File: src/rtl/conv_weight_sched_if.sv
// Weight-ROM read port and weight-stream handshake of conv_weight_sched.
// master: the scheduler side, slave: the ROM/datapath side.
interface conv_weight_sched_if #(
  parameter int unsigned NUM_KERNELS  = 4,
  parameter int unsigned WEIGHT_WIDTH = 8,
  parameter int unsigned ROM_AW       = 8
);
  logic                              rom_en;
  logic [ROM_AW-1:0]                 rom_addr;
  logic [WEIGHT_WIDTH-1:0]           rom_dout;
  logic                              w_valid;
  logic                              w_ready;
  logic [WEIGHT_WIDTH*NUM_KERNELS-1:0] w_data;
  logic                              w_last;

  modport master (
    output rom_en, rom_addr, w_valid, w_data, w_last,
    input  rom_dout, w_ready
  );

  modport slave (
    input  rom_en, rom_addr, w_valid, w_data, w_last,
    output rom_dout, w_ready
  );
endinterface

File: src/rtl/conv_weight_sched.sv
// Loads one layer's kernel weights from ROM into a bank, then replays them NUM_PASSES times.
// Optional macro WSCHED_ZERO_WHEN_IDLE_EN: zero w_data/w_last whenever w_valid is low.
module conv_weight_sched #(
  parameter int unsigned KERNEL_SIZE  = 32,
  parameter int unsigned NUM_KERNELS  = 4,
  parameter int unsigned WEIGHT_WIDTH = 8,
  parameter int unsigned ROM_AW       = 8,
  parameter int unsigned NUM_PASSES   = 4
) (
  input  logic                clk,
  input  logic                rst_n,
  input  logic                start,
  output logic                busy,
  output logic                done,
  conv_weight_sched_if.master bus
);
  localparam int unsigned Total = KERNEL_SIZE * NUM_KERNELS;
  localparam int unsigned Tw    = (KERNEL_SIZE > 1) ? $clog2(KERNEL_SIZE) : 1;
  localparam int unsigned Pw    = (NUM_PASSES > 1) ? $clog2(NUM_PASSES) : 1;
  localparam int unsigned Iw    = (Total > 1) ? $clog2(Total) : 1;
  localparam int unsigned Dw    = WEIGHT_WIDTH * NUM_KERNELS;

  localparam logic [ROM_AW-1:0] LastAddr = ROM_AW'(Total - 1);
  localparam logic [Tw-1:0]     LastTap  = Tw'(KERNEL_SIZE - 1);
  localparam logic [Pw-1:0]     LastPass = Pw'(NUM_PASSES - 1);

  typedef enum logic [1:0] {StIdle, StLoad, StStream, StDone} state_e;

  state_e                  state_q;
  logic                    rom_en_q;
  logic [ROM_AW-1:0]       rom_addr_q;
  logic                    cap_en_q;
  logic [Iw-1:0]           cap_addr_q;
  logic [Tw-1:0]           tap_q;
  logic [Pw-1:0]           pass_q;
  logic                    w_valid_q;
  logic [Dw-1:0]           w_data_q;
  logic                    w_last_q;
  logic                    busy_q;
  logic                    done_q;

  logic [WEIGHT_WIDTH-1:0] bank [Total];

  logic [Tw-1:0]           next_tap;
  logic [Dw-1:0]           next_data;
  logic [Iw-1:0]           idx;

  // Tap to present after the current beat; a just-captured word is forwarded
  // so the t=0 preload never depends on the bank write having landed.
  always_comb begin
    next_tap = '0;
    if (state_q == StStream && tap_q != LastTap) begin
      next_tap = tap_q + 1'b1;
    end
    next_data = '0;
    idx       = '0;
    for (int k = 0; k < NUM_KERNELS; k++) begin
      idx = Iw'(k * KERNEL_SIZE + 32'(next_tap));
      if (cap_en_q && cap_addr_q == idx) begin
        next_data[k*WEIGHT_WIDTH +: WEIGHT_WIDTH] = bus.rom_dout;
      end else begin
        next_data[k*WEIGHT_WIDTH +: WEIGHT_WIDTH] = bank[idx];
      end
    end
  end

  always_ff @(posedge clk) begin
    if (cap_en_q) begin
      bank[cap_addr_q] <= bus.rom_dout;
    end
  end

  always_ff @(posedge clk or negedge rst_n) begin
    if (!rst_n) begin
      state_q    <= StIdle;
      rom_en_q   <= 1'b0;
      rom_addr_q <= '0;
      cap_en_q   <= 1'b0;
      cap_addr_q <= '0;
      tap_q      <= '0;
      pass_q     <= '0;
      w_valid_q  <= 1'b0;
      w_data_q   <= '0;
      w_last_q   <= 1'b0;
      busy_q     <= 1'b0;
      done_q     <= 1'b0;
    end else begin
      cap_en_q   <= rom_en_q;
      cap_addr_q <= rom_addr_q[Iw-1:0];
      done_q     <= 1'b0;
      unique case (state_q)
        StIdle: begin
          if (start) begin
            state_q    <= StLoad;
            busy_q     <= 1'b1;
            rom_en_q   <= 1'b1;
            rom_addr_q <= '0;
          end
        end
        StLoad: begin
          if (rom_en_q) begin
            if (rom_addr_q == LastAddr) begin
              rom_en_q   <= 1'b0;
              rom_addr_q <= '0;
            end else begin
              rom_addr_q <= rom_addr_q + 1'b1;
            end
          end else if (cap_en_q) begin
            // Final word lands this cycle; start streaming with tap 0 preloaded.
            state_q   <= StStream;
            tap_q     <= '0;
            pass_q    <= '0;
            w_valid_q <= 1'b1;
            w_data_q  <= next_data;
            w_last_q  <= (LastTap == '0);
          end
        end
        StStream: begin
          if (w_valid_q && bus.w_ready) begin
            tap_q <= next_tap;
            if (tap_q == LastTap && pass_q == LastPass) begin
              state_q   <= StDone;
              pass_q    <= '0;
              w_valid_q <= 1'b0;
              busy_q    <= 1'b0;
              done_q    <= 1'b1;
`ifdef WSCHED_ZERO_WHEN_IDLE_EN
              w_data_q  <= '0;
              w_last_q  <= 1'b0;
`endif
            end else begin
              if (tap_q == LastTap) begin
                pass_q <= pass_q + 1'b1;
              end
              w_data_q <= next_data;
              w_last_q <= (next_tap == LastTap);
            end
          end
        end
        StDone: begin
          state_q <= StIdle;
        end
        default: begin
          state_q <= StIdle;
        end
      endcase
    end
  end

  assign bus.rom_en   = rom_en_q;
  assign bus.rom_addr = rom_addr_q;
  assign bus.w_valid  = w_valid_q;
  assign bus.w_data   = w_data_q;
  assign bus.w_last   = w_last_q;
  assign busy         = busy_q;
  assign done         = done_q;
endmodule

File: src/flat_wrapper.sv
// flat-port wrapper written by rule: the top's interface ports become plain ports
module conv_weight_sched_flat 
#(
  parameter int unsigned KERNEL_SIZE  = 32,
  parameter int unsigned NUM_KERNELS  = 4,
  parameter int unsigned WEIGHT_WIDTH = 8,
  parameter int unsigned ROM_AW       = 8,
  parameter int unsigned NUM_PASSES   = 4
)
  (clk, rst_n, start, busy, done, bus_rom_en, bus_rom_addr, bus_w_valid, bus_w_data, bus_w_last, bus_rom_dout, bus_w_ready);
  conv_weight_sched_if #(.NUM_KERNELS(NUM_KERNELS), .WEIGHT_WIDTH(WEIGHT_WIDTH), .ROM_AW(ROM_AW)) bus_i ();
  input  logic clk;
  input  logic rst_n;
  input  logic start;
  output logic busy;
  output logic done;
  output wire logic [$bits(bus_i.rom_en)-1:0] bus_rom_en;
  output wire logic [$bits(bus_i.rom_addr)-1:0] bus_rom_addr;
  output wire logic [$bits(bus_i.w_valid)-1:0] bus_w_valid;
  output wire logic [$bits(bus_i.w_data)-1:0] bus_w_data;
  output wire logic [$bits(bus_i.w_last)-1:0] bus_w_last;
  input wire logic [$bits(bus_i.rom_dout)-1:0] bus_rom_dout;
  input wire logic [$bits(bus_i.w_ready)-1:0] bus_w_ready;
  assign bus_rom_en = bus_i.rom_en;
  assign bus_rom_addr = bus_i.rom_addr;
  assign bus_w_valid = bus_i.w_valid;
  assign bus_w_data = bus_i.w_data;
  assign bus_w_last = bus_i.w_last;
  assign bus_i.rom_dout = bus_rom_dout;
  assign bus_i.w_ready = bus_w_ready;
  conv_weight_sched #(.KERNEL_SIZE(KERNEL_SIZE), .NUM_KERNELS(NUM_KERNELS), .WEIGHT_WIDTH(WEIGHT_WIDTH), .ROM_AW(ROM_AW), .NUM_PASSES(NUM_PASSES)) u_core (.clk(clk), .rst_n(rst_n), .start(start), .busy(busy), .done(done), .bus(bus_i));
endmodule
File: config.mk
export PLATFORM = asap7
export DESIGN_NAME = conv_weight_sched_flat
export DESIGN_NICKNAME = d
export VERILOG_FILES = /design/src/rtl/conv_weight_sched_if.sv /design/src/rtl/conv_weight_sched.sv /design/src/flat_wrapper.sv
export SDC_FILE = /design/constraint.sdc
export NUM_CORES = 1
export LEC_CHECK = 0
export BUFFER_PORTS_ARGS = -buffer_cell BUFx2_ASAP7_75t_R
export CAP_MARGIN = 10
export CORE_MARGIN = 0.75
export CORE_UTILIZATION = 31
export CORNER = BC
export DETAILED_ROUTE_END_ITERATION = 16
export PLACE_DENSITY = 0.58
export SLEW_MARGIN = 20
export SYNTH_ARGS = -nofsm -noshare
export SYNTH_HDL_FRONTEND = slang
export SYNTH_SLANG_ARGS = --single-unit
export TNS_END_PERCENT = 20
File: constraint.sdc
# times in ps, capacitances in fF
create_clock -name clk -period 265 [get_ports clk]
set_input_delay 39.75 -clock clk [delete_from_list [all_inputs] [get_ports clk]]
set_output_delay 39.75 -clock clk [all_outputs]
set_load 3 [all_outputs]
# Word level (Yosys, flattened, before mapping)

Memories as Yosys holds them, arrays and structs flattened.
Cells that the tools add are included.

Bits in registers: 62
RAM bits: 1024
Input bits: 12
Output and inout port bits: 45
Word-level logic and storage cells: 108
Memories kept: 1

Memories:

| memory      | depth | width | rd ports | clocked after memory_dff | wr ports | RTL line                | source |
|---|---|---|---|---|---|---|---|
| u_core.bank | 128   | 8     | 4        | 0                        | 1        | conv_weight_sched.sv:42 | `logic [WEIGHT_WIDTH-1:0] bank [Total];` |

$add $sub $neg: 6
Equality and inequality tests: 20
Mux-type cells: 50
Reduce and logical (&&, ||, !) cells: 19

Operators by type and width:

| kind                  | count |
|---|---|
| $mux W32              | 4 |
| $pmux W32 S2          | 1 |
| $mux W8               | 7 |
| $eq A7 B7 Y1          | 3 |
| $mux W2               | 10 |
| $mux W5               | 4 |
| $reduce_and A5 Y1     | 4 |
| $mux W1               | 16 |
| $pmux W8 S2           | 1 |
| $add A7 B5 Y7 const A | 2 |
| $eq A5 B5 Y1 const B  | 2 |
| $ne A2 B2 Y1 const B  | 5 |
| $pmux W5 S2           | 1 |
| $add A8 B1 Y8 const B | 1 |
| $eq A8 B7 Y1 const B  | 1 |
| $pmux W1 S2           | 4 |
| $pmux W2 S4           | 1 |
| $reduce_and A4 Y1     | 2 |
| $add A6 B5 Y7 const A | 1 |
| $eq A7 B5 Y1          | 1 |
| $logic_and A1 B1 Y1   | 7 |
| $eq A2 B2 Y1 const B  | 3 |
| $reduce_bool A2 Y1    | 3 |
| $add A5 B1 Y5 const B | 1 |
| 9 further kinds       | 10 |

# Longest topological paths before layout

Gate-level depths: netlist of the first run.

Depth after elaboration: 10
Mapped depth: 11
Depth with buffers taken out: 8

# Worst setup path after synthesis of the first run

Ideal clock, no wire load.

Path kind: register to register
Start point: register u_core.tap_q[1]
End point: register u_core.w_data_q[5], in the netlist u_core.bus.w_data[5]
Library setup time: 14.8 ps
Arrival time: 256.3 ps
Data required time: 250.2 ps
Path slack: -6.1 ps
Stages on the path, launching flop included: 11
Path buffers: 2
Period minus slack after synthesis: 271.1 ps
Cell sequence: DFFASRHQNx1 BUFx6f OR3x2 XOR2x2 AND2x4 XNOR2x2 AND3x2 AND3x1 BUFx3 AO21x1 AO32x2

Longest elaborated chain between the ends: 9
Elaborated cells between the ends (all ways): 17

RTL lines:

| item                                                                    | RTL line                 | source |
|---|---|---|
| from (decl)                                                             | conv_weight_sched.sv:34  | `logic [Tw-1:0] tap_q;` |
| from (signal assigned)                                                  | conv_weight_sched.sv:120 | `tap_q <= next_tap;` |
| parallel branches: the longest is 9 deep, another holds $mem_v2 Z128 W8 | n/a                      |  |
| to (signal assigned)                                                    | conv_weight_sched.sv:114 | `w_data_q <= next_data;` |
| to (signal assigned)                                                    | conv_weight_sched.sv:135 | `w_data_q <= next_data;` |
| to (decl)                                                               | conv_weight_sched.sv:37  | `logic [Dw-1:0] w_data_q;` |

Parallel ways; which one is timed is not known. The select of a mux whose other input is x is not followed.
A chain may end at the register's enable or synchronous reset.

# Worst setup path in the final report of the first run

Start point: register u_core.tap_q[0]
End point: register u_core.w_data_q[13], in the netlist u_core.bus.w_data[13]

Longest elaborated chain between the ends: 10
Elaborated cells between the ends (all ways): 18

RTL lines:

| item |
|---|
| parallel branches: the longest is 10 deep, another holds $mem_v2 Z128 W8 |

Parallel ways; which one is timed is not known. The select of a mux whose other input is x is not followed.

==> results.md, run 1 <==
- The run finished, with violations left.
- The checks that failed: setup timing.
- Traced cell by cell, the critical path runs through BUFx6f > OA211x2 > BUFx12f > BUFx12f > OA22x2 > OA211x2 > AO221x1 > OA211x2 > OR3x1 > AOI22x1.
- Once detail routing completed, the nets flagged for antenna violations numbered 0.
- The share of post-route cells with drive strength above 1 is 33.2%.
- IR analysis of the VDD net gives a maximum drop of 8530 uV.
- After clock tree synthesis, the clock-pin slew on the worst setup and hold paths is around 16 ps.
- The final-report hold violation count is 0.
- The highest-delay cell along the critical path is DFFASRHQNx1_ASAP7_75t_R.
- The min-delay analysis places its worst path in the category in -> async.
- After routing, the total negative slack on setup checks comes to -716 ps.
- The reg-to-reg setup timing slack is -28 ps.
- The routed wire length per instance is 3.29 um.
- In this run the worst setup path begins at u_core.tap_q[0].
- The routed layout has 48,200 vias.
- The transition at the pin with the smallest max-transition slack is 169 ps.
- Buffers placed on the I/O ports in this run total 56.
- The longest clock path from root to sink contains 3 buffers.
- The count of fill cells added during filler insertion is 9,787.
- The share of the clock period used by the worst path after layout is 111%.
- Of all flip-flops after synthesis, the portion carrying an async set or reset was 5.71%.
- Derived from the worst setup path, the maximum achievable clock frequency is around 3.4 GHz.
- The number of clock buffers inserted by TritonCTS is 57.
- The clock tree from TritonCTS is built.
- The count of non-filler cells in the finished layout is 5,623.
- The path depth of the worst reg2reg path is 10.
- The clock tree synthesis step divided the H-tree into 2 levels.
- For the worst setup path, the data arrival time is 351 ps.
- STA classifies the critical path endpoint as a register.
- STA puts the critical path data required time at about 320 ps.
- Along the worst path, the maximum fanout reaches 8.
- The cell area that synthesis handed to floorplanning was 705 um^2.
- Leaving out fill and tap cells, the most frequent cells in the layout are 1,024 x DFFHQNx1_ASAP7_75t_R, 801 x AO21x1_ASAP7_75t_R, 708 x NOR2x1_ASAP7_75t_R, 421 x OA21x2_ASAP7_75t_R, 386 x NAND2x1_ASAP7_75t_R.
- The kind of launch point of the worst setup path is a register.
- The synthesized area per cell is around 0.14 um^2.
- The repair_antennas step left the layout with diodes totalling 0.
- The register share of total power is 49.7%.
- The root buffer cell chosen for the clock tree is BUFx16f_ASAP7_75t_R.
- Before CTS, the worst setup slack after placement is -25.9 ps.
- The aggregate routed wire length is 18,500 um.
- The net switching power figure is 2.45 mW.
- The via count of the first global-routing pass is 41,500.
- The proportion of synthesized chip area in sequential cells is 45.7%.
- The worst register-to-register path begins at u_core.tap_q[0].
- Setup violations remaining at the end of the flow were counted as 32.
- The worst setup path is of the reg -> reg kind.
- The final layout net count is 5,145.
- The die area is 0.00242 mm^2.
- The growth of design area from synthesis to finish is 8.66%.
- The clock latency of the later-clocked register in the worst-skew pair is 82 ps.
- The row count is between 150 and 200.
- For this design, the sink count on the clock tree is 1,086.
- The capture point of the worst path is u_core.bus.w_data[13].
- 57 I/O pins were placed.
- The power density over the cells is between 15,000 and 20,000 mW/mm^2.
- Internal power comes to 9.77 mW.
- The cell type with the highest aggregate area in the netlist is DFFHQNx1_ASAP7_75t_R.
- The minimum period implied by the final worst setup slack is about 300 ps.
- In this run the biggest area consumer among cell types represents 42.4% of the synthesized area.
- The cell that appears most often on the critical path is OA211x2_ASAP7_75t_R.
- The die width is approximately 50 um.
- The synthesized design contains roughly 1,100 register bits.
- The global-route wire length before repair is 26,500 um.
- The detailed placement HPWL is 12,400 um.
- Using the TritonRoute via totals, the vias-per-cell ratio works out to 8.57.
- The count of pins over their slew limit was 0.
- Global routing consumed, over all layers together, 8.79% of the routing resources.
- The routability congestion estimate from global placement is 0.567.
- The die span in y is 49.2 um.
- After the first detailed-routing iteration, the DRC count stood at 1,268.
- The static leakage is 561 nW.
- The library cell used most frequently in the layout, excluding fill and tap cells, is DFFHQNx1_ASAP7_75t_R.
- The largest single stage delay on the critical path is 49 ps.
- The first-pass iteration count of the detailed router is 4.
- The tightest hold path in the finished design has a slack of 14.0 ps.
- The relative contribution of the clock network to total power is between 40% and 50%.
- The largest net degree at the start of global routing is 40.
- The tool flagged a number of max-cap violations equal to 0.
- For this run, the share of the core covered by cells in the final layout is 33.8%.
- Net switching is around a fifth of the power.
- For this configuration, the core starts out at a cell density of 31.1%.
- For this run the aggregate overflow at the end of global routing stands at 0.
- Setup repair after global routing could not meet its margin everywhere.
- The floorplan core area is 0.00227 mm^2.
- The worst-case setup margin in the final layout is -28.2 ps.
- In this run, the combinational gates consume 1.5% of the power.
- For this run, the number of Yosys warnings is 1.
- By area the synthesized netlist is led by DFFHQNx1_ASAP7_75t_R 42%, AO21x1_ASAP7_75t_R 10%, NOR2x1_ASAP7_75t_R 8.8%.
- The count of unique library cells instantiated by Yosys is 45.
- The prevailing post-synth register cell is DFFHQNx1_ASAP7_75t_R.
- The number of remaining DRC errors is 0.
- In this run the tightest slew margin relative to its limit is a little under half.
- Across the routed clock network, the largest skew measured is 12.8 ps.
- In this run the critical register-to-register path is captured at u_core.bus.w_data[13].
- The number of standard cells after synthesis is 5,047.
- The total placed cells including tap cells is 5,477.
state kept, by name, summed over array words and instances (netlist names):
signal and flops:
u_core.bank 1024, u_core.bus.rom_addr 8, u_core.bus.rom_en 1, u_core.bus.w_data 32
u_core.bus.w_last 1, u_core.bus.w_valid 1, u_core.busy 1, u_core.cap_addr_q 7
u_core.cap_en_q 1, u_core.done 1, u_core.pass_q 2, u_core.state_q 2
u_core.tap_q 5
synth_stat cells (2+ instances only):
cell and count:
AND2x2_ASAP7_75t_R 142, AND2x4_ASAP7_75t_R 2, AND3x1_ASAP7_75t_R 63, AND4x1_ASAP7_75t_R 5, AO21x1_ASAP7_75t_R 802, AO221x1_ASAP7_75t_R 61, AO221x2_ASAP7_75t_R 5, AO22x1_ASAP7_75t_R 33
AO31x2_ASAP7_75t_R 5, AO32x1_ASAP7_75t_R 28, AOI21x1_ASAP7_75t_R 39, AOI22x1_ASAP7_75t_R 14, BUFx2_ASAP7_75t_R 471, BUFx3_ASAP7_75t_R 20, BUFx4f_ASAP7_75t_R 3, BUFx6f_ASAP7_75t_R 2
DFFASRHQNx1_ASAP7_75t_R 62, DFFHQNx1_ASAP7_75t_R 1024, INVx1_ASAP7_75t_R 71, INVx2_ASAP7_75t_R 3, NAND2x1_ASAP7_75t_R 389, NAND2x2_ASAP7_75t_R 2, NOR2x1_ASAP7_75t_R 708, OA211x2_ASAP7_75t_R 108
OA21x2_ASAP7_75t_R 421, OA222x2_ASAP7_75t_R 116, OA22x2_ASAP7_75t_R 253, OAI21x1_ASAP7_75t_R 18, OAI22x1_ASAP7_75t_R 12, OR2x2_ASAP7_75t_R 73, OR3x1_ASAP7_75t_R 33, OR4x1_ASAP7_75t_R 42
XNOR2x2_ASAP7_75t_R 5
worst min-delay path by stage:
stage | to | start
2_1_floorplan | u_core.bus.rom_addr[0] | rst_n
3_3_place_gp | u_core.bank[25][4] | u_core.bank[25][4]
3_5_place_dp | u_core.bank[25][4] | u_core.bank[25][4]
4_1_cts | u_core.bus.rom_addr[7] | rst_n
5_1_grt | u_core.bus.rom_addr[3] | rst_n
6_report | u_core.bus.rom_addr[2] | rst_n
layout make-up:
type / count / area (um^2) / area share [%]
multi-input cells: 3391 / 344 / 44.9
flip-flops and latches: 1086 / 322 / 42.0
repair buffers: 461 / 47.6 / 6.21
clock buffers: 94 / 32.4 / 4.22
well taps: 441 / 12.9 / 1.68
inverters: 74 / 3.28 / 0.428
tie cells: 62 / 2.71 / 0.354
clock inverters: 14 / 1.18 / 0.154
power groups by stage:
| stage | clock, mW | sequential [mW] | combinational (mW) |
|---|---|---|---|
| floorplan | 0 | 6.28 | 0.118 |
| global placement | 0 | 6.28 | 0.176 |
| detailed placement | 0 | 6.28 | 0.176 |
| CTS | 6.00 | 6.08 | 0.183 |
| global route | 6.17 | 6.06 | 0.192 |
| finish | 5.96 | 6.07 | 0.182 |
worst max-delay path: cells and delay by family, from the launching register on:
kind | cells | cell delay [ps]
buf+inv | 3 | 55
flops | 1 | 49
simple gates | 1 | 23
compound gates | 6 | 138
metal layers:
metal	GRT usage, %	part of all wire (%)	wire length [um]
M7	0.0408	0.049	9
M3	17.5	47	8800
M5	1.18	1.7	319
M6	0.0304	0.038	7
M2	22.3	42	7790
M4	1.65	8.7	1600
cell families (layout without fill, tap and decap cells):
| family | after synthesis | count (layout) | synth area share [%] |
|---|---|---|---|
| and+or+nand+nor | 1465 | 1466 | 18.4 |
| AOI/OAI and AO/OA | 1918 | 1918 | 30.1 |
| xor gates and xnor gates | 7 | 7 | 0.161 |
| DFF | 1086 | 1086 | 45.7 |
| buffers and inverters | 570 | 643 | 5.67 |
| other | 1 | 62 | 0.00620 |
stage by stage:
step | power (mW) | instance area [um^2]
after floorplan | 6.40 | 708
after global placement | 6.46 | 726
after detailed placement | 6.46 | 726
after CTS | 12.3 | 765
after global routing | 12.4 | 766
final | 12.2 | 766
timing repair:
| action | CTS | global route |
|---|---|---|
| gates resized for setup | 42 | 16 |
| cloned | 4 | 4 |
| pin swaps | 14 | 11 |
| endpoints found under the setup margin | 33 | 33 |
| setup buffers | 10 | 3 |
| hold buffers | 19 | 0 |
| endpoints found under the hold margin | 128 | 0 |
(Power assumes the default switching activity.)
==> run 2: changes to the inputs <==
==> constraint.sdc (replaced) <==
# times in ps, capacitances in fF
create_clock -name clk -period 265 [get_ports clk]
set_input_delay 26.5 -clock clk [delete_from_list [all_inputs] [get_ports clk]]
set_output_delay 26.5 -clock clk [all_outputs]
set_load 3 [all_outputs]
==> run 2 against run 1 <==
  * The run still ends with setup timing unresolved
  * Global-route usage up 0.12 points
  * Routed wire length increased by 1.1%
  * Clock-buffer cell count decreased by 5
  * Register-to-register slack got worse by 2 ps
  * Final area hardly changed
  * Critical path type unchanged
==> results.md, run 2 (synthesis gave the netlist of run 1 again) <==
- The power density over the cells is 15,700 mW/mm^2 (-1.3%).
- The final-report hold violation count came to 0 (unchanged).
- The worst setup path is captured at a register.
- The worst-case setup margin in the final layout was -30.4 ps (-2.20 ps).
- The required time at the worst-slack endpoint was 325 ps (+2 ps).
- The maximum buffer depth of the clock tree came to 3 (unchanged).
- The number of remaining DRC errors came to 0 (unchanged).
- The number of top-level design ports came to 57 (unchanged).
- The starting DRC count in detailed routing was 1,199 (-5.4%).
- The global route total overflow is 0 (unchanged).
- The startpoint of the most critical hold path is bus_rom_dout[1].
- The final instance area came to 767 um^2 (about the same).
- The tightest min-delay check is of the in -> reg type.
- The row count is 176 (unchanged).
- The aggregate routed wire length was 18,700 um (+1.1%).
- The final layout net count is 5,157 (+0.23%).
- The relative max-transition margin was 40.7% (-6.6 points).
- The maximum fanout along the worst path is 16 (+8).
- The share of the clock period used by the worst path after layout is 111% (+0.83 points).
- The post-route clock skew was 12.9 ps (+0.103 ps).
- The routability congestion estimate from global placement is 0.578 (+1.9%).
- The via count of the first global-routing pass is 41,100 (-1.1%).
- The startpoint of the worst register-to-register path is u_core.tap_q[0].
- The count of fill cells added during filler insertion is 9,802 (+0.15%).
- The growth of design area from synthesis to finish came to 8.74% (about the same).
- The global-route wire length before repair is 26,700 um (+0.80%).
- The deepest level of the CTS H-tree is 2 (unchanged).
- The total placed cells including tap cells is 5,481 (+0.073%).
- The total design power is 12.1 mW (-1.2%).
- The max-capacitance violation count is 0 (unchanged).
- The commonest non-fill, non-tap cell in the layout is DFFHQNx1_ASAP7_75t_R.
- The most repeated library cell on the critical path is BUFx6f_ASAP7_75t_R.
- The clock latency of the later-clocked register in the worst-skew pair is 83 ps (about the same).
- The die width came to 49.2 um (unchanged).
- The static leakage is 561 nW (about the same).
- The slowest stage of the critical path is the DFFASRHQNx1_ASAP7_75t_R cell.
- The count of non-filler cells in the finished layout is 5,636 (+0.23%).
- The switching share of total power is 21.0% (+0.96 points).
- The peak supply drop is 8610 uV (+0.94%).
- The first-pass iteration count of the detailed router came to 7 (+3).
- The die span in y is 49.2 um (unchanged).
- The flow ran to the end, but the final reports show violations.
- In the layout the commonest cells are 1,024 x DFFHQNx1_ASAP7_75t_R, 801 x AO21x1_ASAP7_75t_R, 707 x NOR2x1_ASAP7_75t_R, 421 x OA21x2_ASAP7_75t_R, 386 x NAND2x1_ASAP7_75t_R.
- The floorplan core area is 0.00227 mm^2 (unchanged).
- The share of post-route cells with drive strength above 1 was 33.4% (+0.19 points).
- The final reports fail on setup timing.
- The portion of total power attributed to combinational logic is 1.5% (about the same).
- The detailed placement HPWL is 12,500 um (+0.90%).
- The routed wire length per instance is 3.32 um (+0.83%).
- The minimum period implied by the final worst setup slack is 295 ps (+2.20 ps).
- The start point of the critical path is u_core.tap_q[0].
- Traced cell by cell, the critical path runs through BUFx6f > INVx2 > NAND2x2 > BUFx6f > BUFx6f > BUFx3 > AO221x1 > AO21x1 > AND3x1 > OR3x1 > AO21x1 > AOI21x1.
- The count of port buffers added during placement came to 56 (unchanged).
- The setup total negative slack was -771 ps (-55.7 ps).
- The relative contribution of the clock network to total power is 48.2% (-0.6 points).
- The transition at the pin with the smallest max-transition slack was 190 ps (+21.1 ps).
- The net switching power figure was 2.53 mW (+3.5%).
- The total number of vias was 48,600 (+0.91%).
- The flip-flop and latch area is 322 um^2 (unchanged).
- The root buffer cell is BUFx16f_ASAP7_75t_R.
- The register share of total power came to 50.3% (+0.6 points).
- The global-route total usage across every layer was 8.91% (+0.12 points).
- The die area came to 0.00242 mm^2 (unchanged).
- The peak per-stage delay on the critical path is 47 ps (-3 ps).
- The effective utilization at floorplan was 31.1% (unchanged).
- The largest net degree at the start of global routing came to 51 (+28%).
- The highest attainable clock frequency is 3.39 GHz (-0.75%).
- The clock transition at the registers of the reported paths is 18 ps (+2 ps).
- The flip-flop count of the largest register after layout was 1,024 (unchanged).
- The total of endpoints with negative setup slack in the final report is 32 (unchanged).
- More flip-flops sit in one register than any other, and that register is u_core.bank.
- The per-cell via count in the routed design is 8.63 (+0.68%).
- The clock tree from TritonCTS is built.
- The count of pins over their slew limit is 0 (unchanged).
- The CTS sink count is 1,086 (unchanged).
- The number of clock buffers inserted by TritonCTS came to 58 (+1.8%).
- The internal power consumption is 9.53 mW (-2.4%).
- By startpoint and endpoint, the worst setup path is classified as reg -> reg.
- STA classifies the critical path startpoint as a register.
- The area after detailed placement is 728 um^2 (+0.17%).
- Setup repair after global routing could not meet its margin everywhere.
- The hold slack is 16.8 ps (+2.80 ps).
- The total inserted antenna cells is 0 (unchanged).
- The residual antenna-violating net count after detailed routing came to 0 (unchanged).
- The data arrival time of the critical path was 355 ps (+4 ps).
- The area occupied by multi-input gates was 344 um^2 (about the same).
run 2: cell types whose count changed in the layout (fill, tap and decap cells not counted), moves of 4 or more:
cell                 delta
BUFx2_ASAP7_75t_R      +26
BUFx6f_ASAP7_75t_R     +15
BUFx3_ASAP7_75t_R      -13
BUFx4f_ASAP7_75t_R      -7
BUFx24_ASAP7_75t_R      -5
BUFx12f_ASAP7_75t_R     -4
run 2: metal layers:
metal  share of wire, %  GRT usage [%]  wire (um)  up-vias
M1                    -              -          -    17800
M2                   43           22.7       7960    28100
M3                   48           17.9       8960     2568
M4                  8.3           1.62       1560      163
M5                  1.3           1.00        239        2
M6                    0              0          0        0
M7                    0              0          0        -
run 2: worst paths after layout:
kind,slack (ps),end,depth (start not counted)
hold / removal,17,u_core.bank[72][1],4
setup reg to reg,-30,u_core.bus.w_data[19],12
max in group asynchronous,160,u_core.tap_q[3],8
hold reg to reg,36,u_core.bank[25][4],1
min in group asynchronous,20,u_core.bus.w_data[18],7
setup / recovery,-30,u_core.bus.w_data[19],12
run 2: repair_timing:
action,in CTS,in global routing
setup buffers,4,0
cloned,3,0
setup endpoints to repair,32,32
hold endpoints to repair,282,0
resized for setup,32,6
pin swaps,17,3
hold buffers,38,0
run 2: power by group through the flow:
stage                     Combinational (mW)  Clock, mW  Sequential (mW)
final                                  0.181       5.81             6.07
after global routing                   0.192       6.02             6.06
after CTS                              0.183       5.85             6.08
after detailed placement               0.169          0             6.28
after global placement                 0.169          0             6.28
after floorplan                        0.118          0             6.28
run 2: final cells by class:
type	instances	share of cell area [%]
tie	62	0.354
clock inverter	21	0.472
multi-input combinational	3390	44.9
tap	441	1.68
clock buffer	89	3.89
timing repair buffer	473	6.30
inverter	74	0.428
sequential	1086	42.0
run 2: critical path: cells and delay by family (launching register included):
family | cells | cell delay (ps)
flops | 1 | 47
simple gates | 3 | 50
buf+inv | 5 | 98
compound gates | 4 | 65
run 2: per-stage QoR:
step | util [%] | setup WS, ps
after floorplan | - | -0.113
after global placement | 32.1 | -17.7
after detailed placement | 32.1 | -20.5
after CTS | 33.8 | -25.9
after global routing | 33.8 | -34.2
final | 33.8 | -30.4
